$ cat config.mk
export PLATFORM = asap7
export DESIGN_NAME = sonar_dist_filter
export DESIGN_NICKNAME = d
export VERILOG_FILES = /design/src/rtl/sonar_dist_filter.sv
export SDC_FILE = /design/constraint.sdc
export NUM_CORES = 1
export LEC_CHECK = 0
export BUFFER_PORTS_ARGS = -buffer_cell BUFx2_ASAP7_75t_R
export CELL_PAD_IN_SITES_DETAIL_PLACEMENT = 1
export CELL_PAD_IN_SITES_GLOBAL_PLACEMENT = 1
export CORE_UTILIZATION = 55
export CORNER = BC
export CTS_CLUSTER_DIAMETER = 8
export DETAILED_ROUTE_END_ITERATION = 6
export PLACE_DENSITY_LB_ADDON = 0.1
export RECOVER_POWER = 100
export REMOVE_ABC_BUFFERS = 1
export SETUP_SLACK_MARGIN = 5.0
export SLEW_MARGIN = 40
export SYNTH_ARGS = -nofsm -noshare
export SYNTH_HDL_FRONTEND = slang
export SYNTH_SLANG_ARGS = --single-unit
$ cat constraint.sdc
# times in ps, capacitances in fF
create_clock -name clk -period 1000 [get_ports clk]
set_input_delay 150 -clock clk [delete_from_list [all_inputs] [get_ports clk]]
set_output_delay 150 -clock clk [all_outputs]
set_load 10 [all_outputs]
$ cat src/rtl/sonar_dist_filter.sv
// Range filter for ultrasonic distance words: window average, obstacle flag, stale watchdog.
// Obstacle and stale both fail safe so the arm controller halts on either.
module sonar_dist_filter #(
    parameter int DW          = 16,
    parameter int AVG_LOG2    = 2,
    parameter int MAX_CM      = 400,
    parameter int NEAR_CM     = 20,
    parameter int FAR_CM      = 25,
    parameter int TIMEOUT_CYC = 12_500_000
) (
    input  logic          clk,
    input  logic          rst,
    input  logic          dist_valid,
    input  logic [DW-1:0] dist_cm,
    output logic          avg_valid,
    output logic [DW-1:0] avg_cm,
    output logic          obstacle,
    output logic          stale
);

    localparam int N  = 1 << AVG_LOG2;
    localparam int SW = DW + AVG_LOG2;
    localparam int FW = AVG_LOG2 + 1;
    localparam int TW = $clog2(TIMEOUT_CYC + 1);

    typedef enum logic [1:0] {
        FILL,
        TRACK,
        STALE
    } state_t;

    state_t        state;
    state_t        state_n;
    logic [DW-1:0] win [N];
    logic [SW-1:0] sum;
    logic [SW-1:0] sum_nxt;
    logic [FW-1:0] fill;
    logic [TW-1:0] tmo;
    logic [DW-1:0] avg_nxt;
    logic          acc;
    logic          expire;
    logic          full_nxt;
    logic          obs_nxt;

    assign acc      = dist_valid && (dist_cm != '0)
                      && (int'(dist_cm) <= MAX_CM);
    assign expire   = (int'(tmo) == TIMEOUT_CYC - 1);
    assign full_nxt = (int'(fill) == N - 1);
    assign sum_nxt  = sum + SW'(dist_cm) - SW'(win[N-1]);
    assign avg_nxt  = sum_nxt[SW-1:AVG_LOG2];

    // Between the thresholds the flag keeps its previous value.
    always_comb begin
        obs_nxt = obstacle;
        if (int'(avg_nxt) <= NEAR_CM)
            obs_nxt = 1'b1;
        else if (int'(avg_nxt) >= FAR_CM)
            obs_nxt = 1'b0;
    end

    always_comb begin
        state_n = state;
        unique case (state)
            FILL: begin
                if (acc && full_nxt)
                    state_n = TRACK;
                else if (!acc && expire)
                    state_n = STALE;
            end
            TRACK: begin
                if (!acc && expire)
                    state_n = STALE;
            end
            STALE: begin
                if (acc)
                    state_n = FILL;
            end
            default: state_n = FILL;
        endcase
    end

    always_ff @(posedge clk or posedge rst) begin
        if (rst)
            state <= FILL;
        else
            state <= state_n;
    end

    always_ff @(posedge clk or posedge rst) begin
        if (rst) begin
            avg_valid <= 1'b0;
            avg_cm    <= '0;
            obstacle  <= 1'b1;
            stale     <= 1'b0;
            sum       <= '0;
            fill      <= '0;
            tmo       <= '0;
            for (int i = 0; i < N; i++)
                win[i] <= '0;
        end else begin
            avg_valid <= 1'b0;
            unique case (state)
                STALE: begin
                    tmo <= '0;
                    // Window was flushed on entry, so the sample lands alone.
                    if (acc) begin
                        win[0] <= dist_cm;
                        sum    <= SW'(dist_cm);
                        fill   <= FW'(1);
                        stale  <= 1'b0;
                    end
                end
                default: begin
                    if (acc) begin
                        tmo    <= '0;
                        sum    <= sum_nxt;
                        win[0] <= dist_cm;
                        for (int i = 1; i < N; i++)
                            win[i] <= win[i-1];
                        if (state == FILL)
                            fill <= fill + FW'(1);
                        if (state == TRACK || full_nxt) begin
                            avg_valid <= 1'b1;
                            avg_cm    <= avg_nxt;
                            obstacle  <= obs_nxt;
                        end
                    end else if (expire) begin
                        tmo      <= '0;
                        sum      <= '0;
                        fill     <= '0;
                        stale    <= 1'b1;
                        obstacle <= 1'b1;
                        for (int i = 0; i < N; i++)
                            win[i] <= '0;
                    end else begin
                        tmo <= tmo + TW'(1);
                    end
                end
            endcase
        end
    end

endmodule
# == Word level (Yosys, flattened, before mapping) ==
# Cells that the tools add are included.
# word_totals
reg_bits,130
wordCells,75
inputBits,19
# op_classes
n_eq_ne,9
mux,31
reduce_logical,15
n_lt_le_gt_ge,3
bitwise_logic,1
n_addsub,4
# op_table
operator,n
two-way mux 64 bit,2
two-way mux 18 bit,4
two-way mux 24 bit,3
two-way mux 16 bit,2
"adder 24 x 1 -> 24 bit, second input constant",1
"equality test 24 bit, second input constant",1
adder 18 x 16 -> 18 bit,1
subtractor 18 x 16 -> 18 bit,1
"greater-or-equal comparator 16 x 5 -> 1 bit, second input constant",1
"<= comparator 16 x 5 -> 1 bit, second input constant",1
"<= comparator 16 x 9 -> 1 bit, second input constant",1
nonzero test 16 bit,1
two-way mux 3 bit,5
two-way mux 1 bit,11
AND reduction 3 bit,3
two-way mux 2 bit,3
"inequality test 3 x 1 -> 1 bit, second input constant",2
case mux 2 bit (3 select lines),1
logical AND 1 bit,4
"inequality test 2 x 1 -> 1 bit, second input constant",2
AND reduction 2 bit,2
AND reduction 4 bit,1
"adder 3 x 1 -> 3 bit, second input constant",1
"equality test 3 bit, second input constant",1
other kinds (8),8

# == Depth between registers and ports, before layout ==
# Gate-level depths: netlist (run 1).
# depth
depth_word,8
ltp_mapped,11

# == Worst setup path before layout (run 1) ==
# OpenSTA, ideal clock, no wires.
# synth_path
path_kind,in2reg
from,input dist_cm[9]
to,register obstacle
slack_ps,557.6
n_path_buf,0
required_time_ps,984.6
stages,11
arrival_ps,427.0
cell_sequence,INVx1 > FAx1 > AO21x1 > AO221x1 > AO32x1 > AND3x1 > OR4x1 > OA211x2 > AND5x1 > AO32x1 > AOI22x1
# synth_between
elab_chain_len,6
elab_cells_between_ends,15
cone_classes,2 x add/sub; 3 x order compare; 2 x eq/ne; 3 x mux; 5 x reduce/logical
# synth_rtl
element,line,rtl
start: declaration,14,"input logic [DW-1:0] dist_cm,"
adder 18 x 16 -> 18 bit,49,assign sum_nxt = sum + SW'(dist_cm) - SW'(win[N-1]);
subtractor 18 x 16 -> 18 bit,49,
<= comparator 16 x 5 -> 1 bit,55,if (int'(avg_nxt) <= NEAR_CM)
two-way mux 1 bit,55,
two-way mux 1 bit,122,if (state == TRACK || full_nxt) begin
two-way mux 1 bit,114,if (acc) begin
end signal: assignment,125,obstacle <= obs_nxt;
end: declaration,17,"output logic obstacle,"
# Several ways; a longest one is shown, not always the timed one. The select of a mux whose other input is x is not followed.
# A chain may end at the register's enable or synchronous reset.

# == Worst setup path after layout (run 1) ==
# layout_path
from,input dist_cm[0]
to,register sum[17]
# layout_between
elab_chain_len,5
elab_cells_between_ends,11
cone_classes,2 x add/sub; 1 x order compare; 1 x eq/ne; 2 x mux; 5 x reduce/logical
# layout_rtl
element,line,rtl
branches (longest 5 deep; another with adder 18 x 16 -> 18 bit),n/a,
end signal: assignment,108,sum <= SW'(dist_cm);
end signal: assignment,116,sum <= sum_nxt;
end: declaration,35,logic [SW-1:0] sum;
# Several ways; the timed one is not identified.

==> results of run 1 <==
[per-stage QoR]
stage / setup slack [ps] / total power, mW / hold slack (ps)
after floorplan: 512 / 0.310 / 37.1
after global placement: 526 / 0.326 / 39.0
after detailed placement: 518 / 0.328 / 38.9
after CTS: 575 / 0.531 / 38.5
after global routing: 495 / 0.546 / 40.0
final: 504 / 0.530 / 38.2
[path summary, 6_finish.rpt]
path	depth (start not counted)	slack (ps)	start	endpoint
max in group asynchronous	4	594	rst	sum[14]
min in group asynchronous	2	173	rst	win[49]
min reg2reg	1	38	win[62]	win[46]
max reg2reg	7	578	state[1]	sum[17]
max	10	504	dist_cm[0]	sum[17]
min	1	38	win[62]	win[46]
[metal layers]
layer | up-vias | part of all wire (%)
M7 | - | 0
M6 | 0 | 0
M4 | 45 | 7.8
M3 | 378 | 54
M2 | 3990 | 37
M1 | 2414 | -
M5 | 0 | 1.8
[critical path, delay by kind of cell]
family | cells | cell delay (ps)
buffers and inverters | 4 | 170
AOI/OAI and AO/OA | 4 | 100
and+or+nand+nor | 2 | 89
[cell type report]
cell class / count / area [um^2] / share of cell area, %
multi-input combinational: 413 / 48.5 / 41.0
sequential: 130 / 49.3 / 41.7
inverter: 78 / 3.41 / 2.89
clock buffer: 21 / 4.02 / 3.40
tie: 130 / 5.69 / 4.81
clock inverter: 10 / 1.11 / 0.937
timing repair buffer: 45 / 3.28 / 2.78
tap: 100 / 2.92 / 2.47
[cells in the mapped netlist, drive strengths merged, types with 5 or more instances]
| master | instances | area share, % |
|---|---|---|
| OR3 | 9 | 0.78 |
| MAJ | 14 | 1.8 |
| OAI22 | 64 | 9.0 |
| OAI21 | 8 | 0.90 |
| INV | 78 | 3.3 |
| AO221 | 11 | 1.6 |
| NOR2 | 28 | 2.4 |
| FA | 15 | 3.0 |
| AND3 | 32 | 2.7 |
| OA211 | 7 | 0.79 |
| XNOR2 | 10 | 1.6 |
| BUF | 28 | 2.0 |
| DFFASRHQN | 130 | 48 |
| AO21 | 37 | 3.1 |
| XOR2 | 29 | 4.5 |
| AND2 | 25 | 2.2 |
| OR4 | 5 | 0.49 |
| OA21 | 23 | 2.3 |
| OR2 | 15 | 1.3 |
| AND4 | 9 | 0.89 |
| NAND2 | 42 | 3.6 |
[kinds of logic after synthesis]
kind of cell / after synthesis / synth area share (%)
adders and majority gates: 29 / 4.74
AOI/OAI and AO/OA: 170 / 20.6
xor gates and xnor gates: 39 / 6.06
DFF: 130 / 47.7
buffers and inverters: 106 / 5.28
other: 1 / 0.0423
and+or+nand+nor: 175 / 15.5
[sequential cells by signal, summed over array words and instances, names as in the netlist]
register   cells
avg_valid      1
obstacle       1
state          2
sum           18
win           64
avg_cm        16
stale          1
tmo           24
fill           3
[power by group]
part | internal [mW] | switching, mW
sequential | 0.162 | 0.00917
combinational | 0.0694 | 0.0860
clock | 0.118 | 0.0860
==> summary.txt, run 1 <==
Outcome
  – Status: finished with violations
  – Failing checks: max-capacitance violations, max-slew violations

Place
  – Final RePlAce weighted congestion: 0.581
  – Placed cell areas: 113 um^2
  – Placed cell count: 891
  – PortBufs: 37
  – Hpwl dp: 1450 um

STA
  – Setup TNS: 0 ps
  – Final hold vios: 0
  – Setup-failing EPs final: 0
  – Final Max Slew Viols: 61
  – Crit path time final: 496 ps
  – Maximum clock rate: 2020 MHz
  – Final period utilization: 49.6%
  – Worst slew pin tran: 410 ps
  – Worst Clk Skew: 5.37 ps
  – Slew headroom: -28.1%
  – RSZ-0062 raised after global routing: false

Die
  – Die Wd: 15.7 um
  – Num rows: 50
  – Core area: 184 um^2
  – Die Y: 15.7 um
  – Ports: 38
  – Initial Util: 56.0%
  – Die area: 247 um^2

Drt
  – M4 WL: 162 um
  – Routed WL per cell: 2.25 um
  – Initial DRC Count: 306
  – Vias/cell: 7.36
  – Wl on M2: 765 um
  – Remaining routing DRC violations: 0
  – DR WL M3: 1120 um
  – Via count: 6827
  – Router iterations before antenna repair: 6
  – Routed Antenna Nets: 0
  – Routed WL: 2090 um

CTS
  – Cts repair resizes: 0
  – H-tree Lvls: 4
  – TritonCTS buffer count: 17
  – Clock tree buffer depth: 2
  – Clk Latency, worst-skew pair: 64 ps
  – Clock Pin Slew Worst Setup and Hold Paths: 12 ps
  – Post-CTS Setup Repair Bufs: 0
  – CTS tree: built
  – Root buffer cell: BUFx4
  – Sink Count: 130
  – Post-CTS Hold Buffers: 0

Layout
  – Fill cell count: 1273
  – Final instance area: 118 um^2
  – Most frequent cells in the layout: 130 x DFFASRHQNx1, 130 x TIEHIx1, 78 x INVx1, 64 x OAI22x1, 46 x BUFx2
  – Post-Layout Cell Count: 927
  – Post-layout util: 64.1%
  – Area grow syn2layout: 14.4%
  – Final antenna diode count: 0
  – Layout cell share with drive strength beyond 1: 24.3%
  – Final net count: 849

Yosys
  – Distinct cells, synth: 36
  – Syn Area/Cell: 0.159 um^2
  – Sequential fraction of the synthesis area: 47.7%
  – Post-Syn Instances: 650
  – Synthesized flop and latch total: 130
  – Ys async rst share: 100%
  – Post-Syn Area: 103 um^2
  – Synth Warn #: 1
  – Main synth FF type: DFFASRHQNx1

Worst setup path
  – Critical setup path kind: input port to flop
  – Worst path required time: 1042 ps
  – WP data arrival: 538 ps
  – Worst path cell trace: BUFx2 -> OR4x1 -> AOI21x1 -> OA211x2 -> OA21x2 -> NAND2x1 -> BUFx2 -> BUFx2 -> BUFx2 -> OAI22x1
  – Type of origin of the critical path: input port
  – Worst path most repeated cell: BUFx2
  – CP endpoint kind: flop
  – Crit Path Max Fanout: 23
  – Critical-path top delay cell: BUFx2
  – Crit-path max cell delay: 70 ps

GRT
  – Gr usage total: 10.5%
  – Routing usage on M3: 22.1%
  – Largest net degree at the start of global routing: 72
  – Vias in the first global route: 6505
  – M4 global-route usage: 2.68%
  – First-pass GRT wire length: 3330 um
  – GRT Residual Overflow: 0
  – Gr busiest metal: M2
  – Grt M2 use: 24.2%

Power
  – Maximum vdd drop: 1.42 mV
  – PD cells: 4490 nW/um^2
  – Leakage: 69.4 nW

Flow run
  – Max-Cap Viols: 1

Min path
  – Hold Crit Class: flop to flop
(Power assumes the default switching activity.)
==> inputs of run 2 (changes only) <==
CORE_UTILIZATION = 51   (was 55)
clock period = 470 ps   (was 1000 ps; I/O delays follow)
==> run 2 against run 1 <==
  * The run now ends clean
  * Critical endpoint is now win[26]
  * Critical path depth decreased by 5
  * Count of clock-buffer cells in the layout fell by 1
  * Critical path type is now flop to flop
  * Sequential power is 110% higher
  * Final cell count rose by 0.97%
  * Routed wire length is 0.43% higher
  * Register-to-register slack worse by 480 ps
  * Setup slack got worse by 410 ps
  * Core utilization decreased by 4.3 points
  * First-iteration DRC count fell by 38%
==> summary.txt, run 2 (same netlist as run 1, synthesis figures left out) <==
Layout
  – Most frequent cells in the layout: 130 x DFFASRHQNx1, 130 x TIEHIx1, 78 x INVx1, 64 x OAI22x1, 46 x BUFx2
  – Fill cell count: 1357 (+6.6%)
  – Final net count: 853 (+0.47%)
  – Final antenna diode count: 0 (unchanged)
  – Max reg flops: 64 (unchanged)
  – Final instance area: 119 um^2 (+0.84%)
  – Area grow syn2layout: 15.4%
  – Most flop-heavy register: win
  – Register area: 49.3 um^2 (unchanged)
  – Layout cell share with drive strength beyond 1: 24.8% (+0.45 points)
  – Area of the multi-input gates: 48.5 um^2 (unchanged)
  – Biggest regs: win x64, tmo x24, sum x18

Die
  – Die Wd: 16.2 um (+3.4%)
  – Ports: 38 (unchanged)
  – Die Y: 16.2 um (+3.4%)
  – Die area: 263 um^2 (+6.8%)
  – Num rows: 52 (+4.0%)
  – Initial Util: 51.8% (-4.2 points)
  – Core area: 199 um^2 (+8.1%)

Outcome
  – Status: finished, final reports clean

Min path
  – Hold Crit Class: input port to flop
  – Min-delay src: dist_cm[7]
  – Hold Path Sink: win[55]
  – WHS Path Cells: 2 (+1)

Worst setup path
  – Type of origin of the critical path: flop
  – Critical-path top delay cell: NAND2x1
  – Buf/Inv on CP: 2 (-2)
  – Worst path cell trace: INVx1 -> NAND2x1 -> NAND2x1 -> BUFx2 -> OAI22x1
  – RR Endpoint: win[26]
  – CP endpoint kind: flop
  – R2r startpoint: state[1]
  – WP data arrival: 419 ps (-119 ps)
  – Crit-path max cell delay: 123 ps (+54 ps)
  – Slack of the worst reg-to-reg path: 96 ps (-481 ps)
  – Crit Path Max Fanout: 28 (+22%)
  – R2R cell count: 5 (-2)
  – Worst path most repeated cell: NAND2x1
  – Critical setup path kind: flop to flop
  – Top delay family on crit path: simple AND/OR/NAND/NOR gates
  – Worst path required time: 515 ps (-527 ps)

CTS
  – Sink Count: 130 (unchanged)
  – TritonCTS buffer count: 17 (unchanged)
  – Clk Latency, worst-skew pair: 62 ps (-2 ps)
  – Post-CTS Setup Repair Bufs: 0 (unchanged)
  – Clock tree buffer depth: 2 (unchanged)
  – Post-CTS Hold Buffers: 0 (unchanged)
  – Root buffer cell: BUFx4
  – H-tree Lvls: 4 (unchanged)
  – Cts repair resizes: 0 (unchanged)
  – Clock Pin Slew Worst Setup and Hold Paths: 12 ps (about the same)
  – CTS tree: built

Power
  – Maximum vdd drop: 3.41 mV (+140%)
  – Sequential power share: 31.7% (-0.5 points)
  – Leakage: 70.2 nW (+1.1%)
  – Pint: 0.752 mW (+120%)
  – PD cells: 9610 nW/um^2 (+110%)
  – Net Sw Frac: 34.3% (+0.19 points)
  – Comb pwr share: 28.7% (-0.6 points)
  – Final Power: 1.15 mW (+120%)
  – Clock Power Share: 39.6% (+1.2 points)
  – Switch Pwr: 0.393 mW (+120%)

Drt
  – Routed WL: 2100 um (+0.43%)
  – Routed Antenna Nets: 0 (unchanged)
  – Vias/cell: 7.26 (-1.4%)
  – Routed WL per cell: 2.24 um (-0.53%)
  – Via count: 6797 (-0.44%)
  – Initial DRC Count: 189 (-38%)
  – Remaining routing DRC violations: 0 (unchanged)
  – Router iterations before antenna repair: 4 (-2)

STA
  – Worst slew pin tran: 280 ps (-130 ps)
  – Slack of the critical path: 96.2 ps (-408 ps)
  – Worst Clk Skew: 4.21 ps (-1.16 ps)
  – Crit path time final: 374 ps
  – Setup-failing EPs final: 0 (unchanged)
  – RSZ-0062 raised after global routing: false
  – Maximum clock rate: 2680 MHz
  – Hold WS: 28.5 ps (-9.68 ps)
  – Setup TNS: 0 ps (unchanged)
  – Final hold vios: 0 (unchanged)
  – Final Max Slew Viols: 0 (-100%)
  – Slew headroom: 12.6% (+41 points)
  – Final period utilization: 79.5%

GRT
  – GRT Residual Overflow: 0 (unchanged)
  – Gr usage total: 10.1% (-0.47 points)
  – First-pass GRT wire length: 3400 um (+2.2%)
  – Vias in the first global route: 6543 (+0.58%)
  – Largest net degree at the start of global routing: 34 (-53%)

Place
  – Placed cell areas: 114 um^2 (+1.4%)
  – Worst slack, placed: 70.1 ps (-448 ps)
  – PortBufs: 37 (unchanged)
  – Final RePlAce weighted congestion: 0.581 (unchanged)
  – Hpwl dp: 1540 um (+5.7%)

Flow run
  – Max-Cap Viols: 0 (-1)
[run 2: cell types whose count changed in the layout (fill, tap and decap cells not counted), sizes merged]
cell,previous run,this run
INV,87,88
BUF,66,69
CKINVDC,1,2
[run 2: cell type report]
class	instances	share of cell area, %
inverter	78	2.86
sequential	130	41.3
timing repair buffer	49	3.08
tap	104	2.54
multi-input combinational	413	40.7
clock inverter	12	1.30
clock buffer	20	3.41
tie	130	4.77
[run 2: worst max-delay path by stage]
stage | startpoint | depth (start not counted) | endpoint | slack (ps)
2_1_floorplan | rst | 1 | obstacle | 61
3_3_place_gp | dist_cm[9] | 12 | obstacle | 80
3_5_place_dp | dist_cm[9] | 12 | obstacle | 70
4_1_cts | win[9] | 11 | obstacle | 101
5_1_grt | state[1] | 5 | win[9] | 85
6_report | state[1] | 5 | win[26] | 96
[run 2: routing by layer]
metal  vias up  share of wire, %  wire, um  global-route usage [%]
M7           -                 0         0                       0
M6           0                 0         0                       0
M5           0               1.8        38                    2.39
M4          37               7.2       150                    2.20
M3         312                53      1110                    21.1
M2        4026                38       797                    23.4
M1        2422                 -         -                       -
[run 2: power groups by stage]
stage / combinational (mW) / sequential (mW) / clock [mW]
3_5_place_dp: 0.330 / 0.370 / 0
6_report: 0.329 / 0.363 / 0.453
5_1_grt: 0.344 / 0.364 / 0.471
4_1_cts: 0.331 / 0.363 / 0.457
3_3_place_gp: 0.324 / 0.370 / 0
2_1_floorplan: 0.288 / 0.372 / 0
[run 2: through the flow]
stage               std cells  util [%]
global placement          902      57.0
finish                    936      59.8
CTS                       936      60.2
detailed placement        904      57.4
floorplan                 751         -
global route              936      59.8
==> inputs of run 3 (changes only) <==
ABC_AREA = 1   (was default)
CORE_UTILIZATION = 46   (was 51)
clock period = 305 ps   (was 470 ps; I/O delays follow)
==> run 3 against run 2 <==
  * The flow now finishes with violations (max-capacitance violations, max-slew violations, negative setup slack)
  * Combinational power rose by 120%
  * Largest cell class is now multi-input combinational cells
  * Clock skew rose by 7.4 ps
  * Synthesized cell count rose by 16%
  * Final cell count rose by 25%
  * Global-route usage decreased by 0.44 points
  * Sequential power increased by 34%
==> summary.txt, run 3 <==
Drt
  – Remaining routing DRC violations: 0 (unchanged)
  – Wl on M2: 880 um (+10%)
  – Initial DRC Count: 179 (-5.3%)
  – Routed WL per cell: 1.98 um (-11%)
  – Routed Antenna Nets: 0 (unchanged)
  – Routed WL: 2320 um (+11%)
  – Router iterations before antenna repair: 4 (unchanged)
  – M4 WL: 154 um (+2.7%)
  – DR WL M3: 1250 um (+13%)
  – Via count: 7692 (+13%)
  – Vias/cell: 6.58 (-9.4%)

Yosys
  – Sequential fraction of the synthesis area: 45.6% (-2.1 points)
  – Ys async rst share: 100% (unchanged)
  – Post-Syn Instances: 755 (+16%)
  – Synthesized flop and latch total: 130 (unchanged)
  – Synth area leaders: DFFASRHQNx1 46%, INVx1 6.0%, NOR2x1 5.1%
  – Share of the synthesized area in the top cell type: 45.6% (-2.1 points)
  – Main synth FF type: DFFASRHQNx1
  – Synth Warn #: 1 (unchanged)
  – Syn Area/Cell: 0.143 um^2 (-9.9%)
  – Synth area leader: DFFASRHQNx1
  – Post-synth top cells: 147 x INVx1, 130 x DFFASRHQNx1, 63 x NOR2x1
  – Distinct cells, synth: 40 (+11%)
  – Most frequent cell after synthesis: INVx1
  – Post-Syn Area: 108 um^2 (+4.6%)

Worst setup path
  – Top delay family on crit path: simple AND/OR/NAND/NOR gates
  – Crit-path max cell delay: 49 ps (-74 ps)
  – Critical-path top delay cell: DFFASRHQNx1
  – Buf/Inv on CP: 3 (+1)
  – RR Endpoint: obstacle
  – R2R cell count: 16 (+11)
  – Type of origin of the critical path: flop
  – Worst path cell trace: FAx1 -> BUFx3 -> XOR2x2 -> INVx1 -> NOR2x1 -> AND2x2 -> INVx1 -> OAI21x1 -> AOI21x1 -> XOR2x1 -> NAND2x1 -> NOR2x2 -> NAND2x1 -> OAI21x1 -> NAND3x1 -> NAND2x2
  – Slack of the worst reg-to-reg path: -27 ps (-123 ps)
  – Critical setup path kind: flop to flop
  – Worst path required time: 365 ps (-150 ps)
  – Crit Path Max Fanout: 5 (-82%)
  – R2r startpoint: sum[7]
  – CP endpoint kind: flop
  – WP data arrival: 392 ps (-27 ps)

STA
  – Crit path time final: 332 ps (-41.7 ps)
  – Slew headroom: -26.4% (-39 points)
  – Worst slew pin tran: 404 ps (+125 ps)
  – Worst Clk Skew: 11.6 ps (+7.41 ps)
  – Maximum clock rate: 3010 MHz (+13%)
  – Slack of the critical path: -27.1 ps (-123 ps)
  – Final hold vios: 0 (unchanged)
  – Setup-failing EPs final: 1 (+1)
  – Final period utilization: 109% (+29 points)
  – RSZ-0062 raised after global routing: true
  – Final Max Slew Viols: 61 (+61)

Layout
  – Final net count: 1078 (+26%)
  – Final antenna diode count: 0 (unchanged)
  – Most frequent cells in the layout: 142 x INVx1, 130 x DFFASRHQNx1, 130 x TIEHIx1, 108 x BUFx3, 63 x NOR2x1
  – Max reg flops: 64 (unchanged)
  – Most common cell after layout, fill and taps aside: INVx1
  – Post-layout util: 58.0% (-1.7 points)
  – Final instance area: 134 um^2 (+13%)
  – Biggest regs: win x64, tmo x24, sum x18
  – Layout cell share with drive strength beyond 1: 28.6% (+3.8 points)
  – Most flop-heavy register: win
  – Area grow syn2layout: 24.1%
  – Fill cell count: 1669 (+23%)

CTS
  – CTS tree: built
  – Root buffer cell: BUFx4
  – Sink Count: 130 (unchanged)
  – H-tree Lvls: 4 (unchanged)
  – TritonCTS buffer count: 17 (unchanged)
  – Clk Latency, worst-skew pair: 68 ps (+6 ps)
  – Clock Pin Slew Worst Setup and Hold Paths: 13 ps (about the same)
  – Clock tree buffer depth: 2 (unchanged)

GRT
  – GRT Residual Overflow: 0 (unchanged)
  – Largest net degree at the start of global routing: 61 (+79%)
  – Gr usage total: 9.62% (-0.44 points)
  – First-pass GRT wire length: 3760 um (+11%)
  – Vias in the first global route: 7636 (+17%)

Min path
  – Hold Crit Class: input port to flop
  – Hold Path Sink: win[50]
  – WHS Path Cells: 3 (+1)
  – Min-delay src: dist_cm[2]

Power
  – Final Power: 1.88 mW (+64%)
  – Maximum vdd drop: 6.48 mV (+90%)
  – PD cells: 14000 nW/um^2 (+46%)
  – Leakage: 74.6 nW (+6.3%)

Outcome
  – Status: finished with violations
  – Failing checks: max-capacitance violations, max-slew violations, negative setup slack

Die
  – Num rows: 56 (+7.7%)
  – Core area: 231 um^2 (+16%)
  – Die Wd: 17.3 um (+6.8%)
  – Die Y: 17.3 um (+6.8%)
  – Ports: 38 (unchanged)
  – Die area: 300 um^2 (+14%)
  – Initial Util: 46.8% (-5.0 points)

Place
  – Final RePlAce weighted congestion: 0.582 (+0.15%)
  – PortBufs: 37 (unchanged)
  – Hpwl dp: 1780 um (+16%)
  – Placed cell areas: 128 um^2 (+12%)

Flow run
  – Max-Cap Viols: 1 (+1)
[run 3: timing repair]
action / 4_1_cts / 5_1_grt
pin swaps: 3 / 6
setup endpoints to repair: 6 / 6
setup buffers: 3 / 8
endpoints found under the hold margin: 1 / 2
hold buffers: 1 / 2
gates resized for setup: 1 / 8
[run 3: routing by layer]
layer	vias to the layer above	global-route usage [%]	share of wire, %
M3	325	21.0	54
M2	4474	21.6	38
M1	2856	-	-
M6	0	0	0
M5	0	1.87	1.4
M7	-	0	0
M4	37	2.37	6.6
[run 3: cells by family after synthesis]
| logic type | share of synthesized area (%) |
|---|---|
| simple gates | 18.2 |
| compound gates | 19.0 |
| buf+inv | 7.95 |
| flops | 45.6 |
| xor+xnor | 5.99 |
| fa+ha+maj | 3.20 |
| other cells | 0.0405 |
[run 3: final cells by class]
type / instances / area (um^2) / share of cell area, %
multi-input combinational: 448 / 50.2 / 37.4
clock inverter: 10 / 0.875 / 0.652
tap: 112 / 3.27 / 2.44
tie: 130 / 5.69 / 4.24
clock buffer: 22 / 4.05 / 3.02
sequential: 130 / 49.3 / 36.7
inverter: 152 / 6.82 / 5.09
timing repair buffer: 165 / 14.0 / 10.4
[run 3: stage by stage]
stage                     hold slack (ps)  setup WS (ps)  instances  setup TNS [ps]
after floorplan                      36.4          -79.1        860           -3665
after global placement               37.6          -43.5       1123           -68.6
after detailed placement             38.0          -50.4       1123            -134
after CTS                            1.23          -25.5       1159           -25.5
after global routing                 3.77          -37.8       1169           -42.0
final                                6.09          -27.1       1169           -27.1
[run 3: worst max-delay path by stage]
| stage | from | endpoint | depth (start not counted) |
|---|---|---|---|
| 3_3_place_gp | dist_cm[1] | obstacle | 18 |
| 3_5_place_dp | dist_cm[5] | obstacle | 17 |
| 5_1_grt | win[1] | obstacle | 18 |
| 4_1_cts | win[1] | obstacle | 17 |
| 2_1_floorplan | rst | obstacle | 1 |
| 6_report | sum[7] | obstacle | 16 |
[run 3: worst register-to-register path: cells and delay by family, from the launching register on]
kind	cells	stage delay (ps)
simple gates	7	90
flops	1	49
xor+xnor	2	54
buf+inv	3	36
compound gates	3	52
fa+ha+maj	1	43
[run 3: where the power goes]
part	internal [mW]	switching [mW]	leakage, nW
sequential	0.470	0.0183	14.6
combinational	0.371	0.351	55.6
clock	0.388	0.284	4.45
